<file path="config.mk">
export PLATFORM = ihp-sg13g2
export DESIGN_NAME = clr_req_qualifier
export DESIGN_NICKNAME = d
export VERILOG_FILES = /design/src/rtl/clr_req_qualifier.sv
export SDC_FILE = /design/constraint.sdc
export NUM_CORES = 1
export LEC_CHECK = 0
export ABC_AREA = 1
export BUFFER_PORTS_ARGS = -buffer_cell sg13g2_buf_2
export CORE_AREA = 18 18 81 84
export DETAILED_ROUTE_END_ITERATION = 7
export DIE_AREA = 0 0 99 102
export GPL_TIMING_DRIVEN = 0
export MAX_ROUTING_LAYER = Metal4
export PLACE_DENSITY = 0.7
export RECOVER_POWER = 100
export SKIP_CTS_REPAIR_TIMING = 1
export SLEW_MARGIN = 10
export SYNTH_ARGS = -nofsm -noshare
export SYNTH_HDL_FRONTEND = slang
export SYNTH_SLANG_ARGS = --single-unit
</file>
<file path="constraint.sdc">
create_clock -name clk -period 1 [get_ports clk]
set_input_delay 0.2 -clock clk [delete_from_list [all_inputs] [get_ports clk]]
set_output_delay 0.2 -clock clk [all_outputs]
set_load 0.005 [all_outputs]
</file>
<file path="src/rtl/clr_req_qualifier.sv">
// Clear-request qualifier: synchronises raw_in, debounces press and release,
// issues one pulse per qualified press, then enforces a post-release holdoff.
module clr_req_qualifier #(
  parameter int DEB_CYCLES     = 4,
  parameter int HOLDOFF_CYCLES = 8,
  parameter int CNT_W          = 4
) (
  input  logic             clk,
  input  logic             rst,
  input  logic             raw_in,
  input  logic             en,
  output logic             pulse_out,
  output logic             level,
  output logic             busy,
  output logic [CNT_W-1:0] evt_cnt
);

  localparam int DW = $clog2(DEB_CYCLES + 1);
  localparam int HW = $clog2(HOLDOFF_CYCLES + 1);

  localparam logic [DW-1:0] DEB_LAST  = DW'(DEB_CYCLES - 1);
  localparam logic [HW-1:0] HOLD_LAST = HW'(HOLDOFF_CYCLES - 1);

  typedef enum logic [1:0] {IDLE, CONFIRM, ACTIVE, HOLDOFF} state_t;

  state_t          state;
  logic [1:0]      sync;
  logic            s;
  logic [DW-1:0]   press_cnt;
  logic [DW-1:0]   rel_cnt;
  logic [HW-1:0]   hold_cnt;

  always_ff @(posedge clk) begin
    if (rst) sync <= 2'b00;
    else     sync <= {sync[0], raw_in};
  end

  assign s = sync[1];

  // level/busy are written alongside every state change so they always
  // reflect the state register without a decode stage.
  always_ff @(posedge clk) begin
    if (rst) begin
      state     <= IDLE;
      press_cnt <= '0;
      rel_cnt   <= '0;
      hold_cnt  <= '0;
      pulse_out <= 1'b0;
      level     <= 1'b0;
      busy      <= 1'b0;
      evt_cnt   <= '0;
    end else begin
      pulse_out <= 1'b0;
      if (!en) begin
        state     <= IDLE;
        press_cnt <= '0;
        rel_cnt   <= '0;
        hold_cnt  <= '0;
        level     <= 1'b0;
        busy      <= 1'b0;
      end else begin
        case (state)
          IDLE: begin
            if (s) begin
              state     <= CONFIRM;
              press_cnt <= DW'(1);
              busy      <= 1'b1;
            end
          end
          CONFIRM: begin
            if (!s) begin
              state     <= IDLE;
              press_cnt <= '0;
              busy      <= 1'b0;
            end else if (press_cnt == DEB_LAST) begin
              state     <= ACTIVE;
              press_cnt <= '0;
              rel_cnt   <= '0;
              pulse_out <= 1'b1;
              level     <= 1'b1;
              evt_cnt   <= evt_cnt + CNT_W'(1);
            end else begin
              press_cnt <= press_cnt + DW'(1);
            end
          end
          ACTIVE: begin
            if (s) begin
              rel_cnt <= '0;
            end else if (rel_cnt == DEB_LAST) begin
              state    <= HOLDOFF;
              rel_cnt  <= '0;
              hold_cnt <= '0;
              level    <= 1'b0;
            end else begin
              rel_cnt <= rel_cnt + DW'(1);
            end
          end
          HOLDOFF: begin
            if (hold_cnt == HOLD_LAST) begin
              state    <= IDLE;
              hold_cnt <= '0;
              busy     <= 1'b0;
            end else begin
              hold_cnt <= hold_cnt + HW'(1);
            end
          end
          default: begin
            state <= IDLE;
            level <= 1'b0;
            busy  <= 1'b0;
          end
        endcase
      end
    end
  end

endmodule

</file>
==> metrics.txt, run 1 <==
status finished, violations left; compound-cell area share of the yosys netlist a little under a tenth; starting density of the core a little under half; H-tree levels 2; die height approximately 100 um; largest net degree at the start of global routing 9; post-route setup TNS -16.96 ps; area of the die between 0.01 and 0.015 sq mm; post-synthesis sequential area ratio a little over half; fin. max-slew vios 0; class of the worst hold path in2reg; largest family of logic cells by synthesized area simple AND/OR/NAND/NOR gates; post-synthesis xor/xnor area fraction 0.7678%; Max-Cap Viols 0; most common cell after layout, fill and taps aside tiehi; critical path class reg2reg; clock root cell buf_2; worst path required time about 1100 ps; slowest CP cell dfrbpq_2; Worst-Skew Late Latency between 150 and 200 ps; share of cells above drive strength 1 between 20% and 30%; Worst-path clk slew 70 ps; CP Max Fanout 8; total power between 1.5 and 2 mW; CTS tree done; drt pass-1 iters 4; vias in the first global route ~850; commonest non-fill, non-tap cells in the layout 21 x tiehi, 18 x dfrbpq_1, 16 x inv_1, 14 x nand2_1, 14 x nor2_1; pins over their fanout limit 0; DP HPWL approximately 2.1 mm; Worst VDD drop 8.459 mV; Core Area 0.004010 sq mm; Buffers & Inverters on Critical Path 2; CP max stage delay approximately 220 ps; synth warn 1; setup violators final 3; Period minus WS final just over 1000 ps; DRT iter0 DRCs 30; Remaining DRCs 0; Top FF cell, synth dfrbpq_1; Vias/cell approximately 5; Num CTS Buffers 5; Placement Setup Slack -160.3 ps; GRT Util Overall 5.745%; Final Hold Fails 0; final WL roughly 2.9 mm; #FFs+latches synth 21; Worst Skew around 5.7 ps; clock sink total 21; initial antenna violation count 0; Avg Inst Size Synth between 15 and 20 sq um; Worst-Margin Slew 240.3 ps; Area Overhead vs Synth 21.69%; failing checks setup timing; # diodes 0; DR WL Metal4 71 um; GR Overflow Total 0; cell mode on critical path nor2_2; IO Pins 11; synthesized instance count 124; Nets about 170; Routed Antenna Nets 0; Routed WL per cell approximately 17 um; floorplan row count 17; multiplexer share of the synthesized area 0%; cell area after synthesis roughly 0.0019 sq mm; WL Metal2 between 1.5 and 2 mm; CP arrival about 1100 ps; via count 853; Tapcells 0; Netlist cell types 21; global-route wire length before repair about 4.7 mm; period utilization 100.9%; simple logic cell fraction of the synthesized area 28.79%; final setup margin -9.380 ps; PortBufs 10; Power Dens Cells approximately 670 mW/mm^2; Metal3 routed WL 1.065 mm; worst-case clock buffer depth 2; CP top delay family simple AND/OR/NAND/NOR gates; Crit. End Element flop; critical path, cell by cell buf_16, nand3_1, nor2_2, nand2_2, inv_4, nor2_2, nor3_2; Final GP Congestion a little under 0.6; Fmax achieved between 900 and 1000 MHz; Startpoint Class flop; RSZ-0062 raised after global routing true; leakage power roughly 110 nW; Max-slew headroom roughly nine tenths; die width roughly 99 um
Yosys cell counts, types with 2 or more instances:
cell type,instances,area [sq um]
dfrbpq_1,21,1029
nor3_1,4,36.29
a21oi_1,11,99.79
nor2_1,19,137.9
nand2_2,2,21.77
inv_1,13,70.76
nand2_1,20,145.2
o21ai_1,7,63.50
nor2b_1,8,72.58
nand3_1,6,54.43
nor2_2,3,32.66
logic make-up after synthesis:
group | after synthesis
buffers and inverters | 16
and+or+nand+nor | 66
other | 1
AOI/OAI and AO/OA | 19
DFF | 21
xor gates and xnor gates | 1
through the flow:
stage | util, % | std cells | instance area (sq um) | hold slack [ps]
3_5_place_dp | 53.21 | 155 | 2134 | 255.6
4_1_cts | 54.75 | 163 | 2195 | 149.2
2_1_floorplan | - | 144 | 2036 | 243.2
3_3_place_gp | 53.03 | 154 | 2126 | 252.3
5_1_grt | 57.38 | 166 | 2301 | 134.5
6_report | 57.38 | 166 | 2301 | 152.3
routing by layer:
layer	part of all wire, %	GRT usage, %	vias up
Metal1	-	-	470
Metal2	61	11.19	370
Metal3	37	5.983	13
Metal4	2.5	0	0
Metal5	0	-	-
area by class of cell:
type,count,area [sq um]
Fill cell,229,1709
Multi-Input combinational cell,86,798.3
Clock inverter,3,16.33
Sequential cell,21,1034
Inverter,15,99.79
Timing Repair Buffer,15,154.2
Clock buffer,5,45.36
Tie cell,21,152.4
report_power, final:
group	switching [mW]	total (mW)	internal, mW
Clock	0.187	0.296	0.109
Combinational	0.0522	0.0877	0.0355
Sequential	0.00824	1.15	1.14
final timing paths:
kind	startpoint	endpoint	slack, ps	cells after the start
worst max-delay path	state[0]	evt_cnt[0]	-9	7
worst min-delay path	raw_in	sync[0]	150	2
worst max register to register	state[0]	evt_cnt[0]	-9	7
worst min register to register	sync[0]	sync[1]	280	1
flip-flops by register name, summed over array words and instances (netlist names):
| name | flops |
|---|---|
| evt_cnt | 4 |
| hold_cnt | 4 |
| press_cnt | 3 |
| rel_cnt | 3 |
| state | 2 |
| sync | 2 |
| busy | 1 |
| level | 1 |
| pulse_out | 1 |
No activity file was read; power rests on OpenSTA's default activity.
==> run 2: changes to the inputs <==
--- a/config.mk
+++ b/config.mk
@@ -8,6 +8,7 @@
 export ABC_AREA = 1
 export BUFFER_PORTS_ARGS = -buffer_cell sg13g2_buf_2
 export CORE_AREA = 18 18 81 84
+export CTS_BUF_LIST = sg13g2_buf_4
 export DETAILED_ROUTE_END_ITERATION = 7
 export DIE_AREA = 0 0 99 102
 export GPL_TIMING_DRIVEN = 0
==> run 2 against run 1 <==
Net effect:
- the flow now finishes without violations
- sequential cell count unchanged
- first-iteration DRC count up 37%
- maximum frequency up 1.6%
- largest cell class unchanged
- cell area up 0.24%
- sequential share of layout area down 0.11 points
- via count down 2.1%
==> metrics.txt, run 2 (same netlist as run 1, synthesis figures left out) <==
DRT iter0 DRCs 41; Worst Skew 2.720 ps; worst hold slack 160.6 ps; hold path depth 2; Power Dens Cells ~710 mW/mm^2; RSZ-0062 raised after global routing true; die width slightly below 100 um; DP HPWL 2.091 mm; Max-Cap Viols 0; Crit. End Element flop; most common cell after layout, fill and taps aside tiehi; Placement Setup Slack -160.3 ps; GRT Util Overall 5.932%; initial antenna violation count 0; global-route wire length before repair between 4 and 5 mm; starting density of the core between 40% and 50%; worst hold endpoint sync[0]; setup violators final 0; Final GP Congestion about 0.58; CTS tree done; Area Overhead vs Synth 21.98%; floorplan row count 17; CP Max Fanout 8; worst r2r dst evt_cnt[1]; H-tree levels 2; leakage power about 110 nW; critical path, cell by cell buf_16, nand3_1, nor2_2, nand2_2, nor2b_2, nor2_2, nor2_2; pins over their fanout limit 0; largest net degree at the start of global routing 9; Seq pwr share between 70% and 80%; CP max stage delay about 210 ps; commonest non-fill, non-tap cells in the layout 21 x tiehi, 18 x dfrbpq_1, 16 x inv_1, 16 x nand2_1, 14 x nor2_1; reg2reg path depth 7; Routed WL per cell roughly 18 um; Startpoint Class flop; Clk network pwr share between 20% and 30%; Worst-path clk slew ~40 ps; fin. max-slew vios 0; Vias/cell around 5.1; Tapcells 0; Remaining DRCs 0; clock sink total 21; critical path class reg2reg; PortBufs 10; period utilization between 90 and 100%; Gate power share 5.1%; P_int between 1 and 1.5 mW; Routed Antenna Nets 0; HP Start raw_in; Period minus WS final ~990 ps; die height a little over 100 um; Net Sw Frac 15.46%; area of the die 0.01010 sq mm; vias in the first global route ~840; worst-case clock buffer depth 2; Max-slew headroom between 90% and 100%; CP arrival around 1100 ps; worst reg-to-reg setup slack between 6 and 7 ps; Nets around 170; r2r startpoint state[0]; Worst-Skew Late Latency 190 ps; final WL a little under 3 mm; GR Overflow Total 0; Net Sw Power between 0.2 and 0.3 mW; class of the worst hold path in2reg; via count approximately 840; Worst-Margin Slew approximately 240 ps; Num CTS Buffers 5; # diodes 0; IO Pins 11; slowest CP cell dfrbpq_2; Final Hold Fails 0; Buffers & Inverters on Critical Path 1; biggest regs evt_cnt x4, hold_cnt x4; final setup margin between 6 and 7 ps; clock root cell buf_4; Core Area between 0.004 and 0.005 sq mm; worst path required time ~1100 ps; drt pass-1 iters 4; share of cells above drive strength 1 between 20% and 30%; cell mode on critical path nor2_2; Worst VDD drop between 10 and 15 mV; Fmax achieved ~1000 MHz; CP top delay family simple AND/OR/NAND/NOR gates; status completed
run 2: changes by cell type in the layout (fill, tap and decap cells not counted):
cell / change
buf_1: -2
nand2_1: +2
nand2_2: -2
buf_4: +5
buf_2: -5
run 2: cell type report:
cell class / count / area [sq um]
clock buffers: 5 / 72.58
clock inverters: 3 / 16.33
fillers: 233 / 1704
inverters: 15 / 99.79
multi-input cells: 86 / 791.1
flip-flops and latches: 21 / 1034
tie cells: 21 / 152.4
repair buffers: 13 / 139.7
run 2: how the worst max path moves through the flow:
stage | startpoint | end | slack (ps) | cells after the start
after global placement | rst | level | -30 | 5
after detailed placement | state[0] | evt_cnt[2] | -160 | 8
after floorplan | state[1] | evt_cnt[2] | 140 | 7
after global routing | state[0] | evt_cnt[0] | -70 | 7
after CTS | state[0] | evt_cnt[0] | -210 | 8
final | state[0] | evt_cnt[1] | 7 | 7
run 2: power groups by stage:
stage | clock, mW | sequential (mW) | combinational, mW
after floorplan | 0 | 1.17 | 0.0553
after global placement | 0 | 1.17 | 0.0713
after detailed placement | 0 | 1.17 | 0.0731
after CTS | 0.400 | 1.15 | 0.0737
after global routing | 0.433 | 1.16 | 0.0947
final | 0.386 | 1.16 | 0.0837
run 2: through the flow:
stage | std cells | instance area (sq um) | setup TNS [ps] | power [mW] | util [%]
after floorplan | 144 | 2036 | 0 | 1.222 | -
after global placement | 154 | 2126 | -29.87 | 1.239 | 53.03
after detailed placement | 155 | 2134 | -1348 | 1.241 | 53.21
after CTS | 163 | 2223 | -1748 | 1.627 | 55.43
after global routing | 164 | 2306 | -315.3 | 1.684 | 57.51
final | 164 | 2306 | 0 | 1.627 | 57.51
run 2: worst reg2reg max path, delay by kind of cell (launching register included):
kind / cells / stage delay (ps)
simple gates: 6 / 580
flops: 1 / 210
buf+inv: 1 / 80
run 2: routing by layer:
layer   GRT usage, %  wire [um]
Metal2         11.71       1759
Metal3         6.057       1078
Metal4             0         50
Metal5             -          0
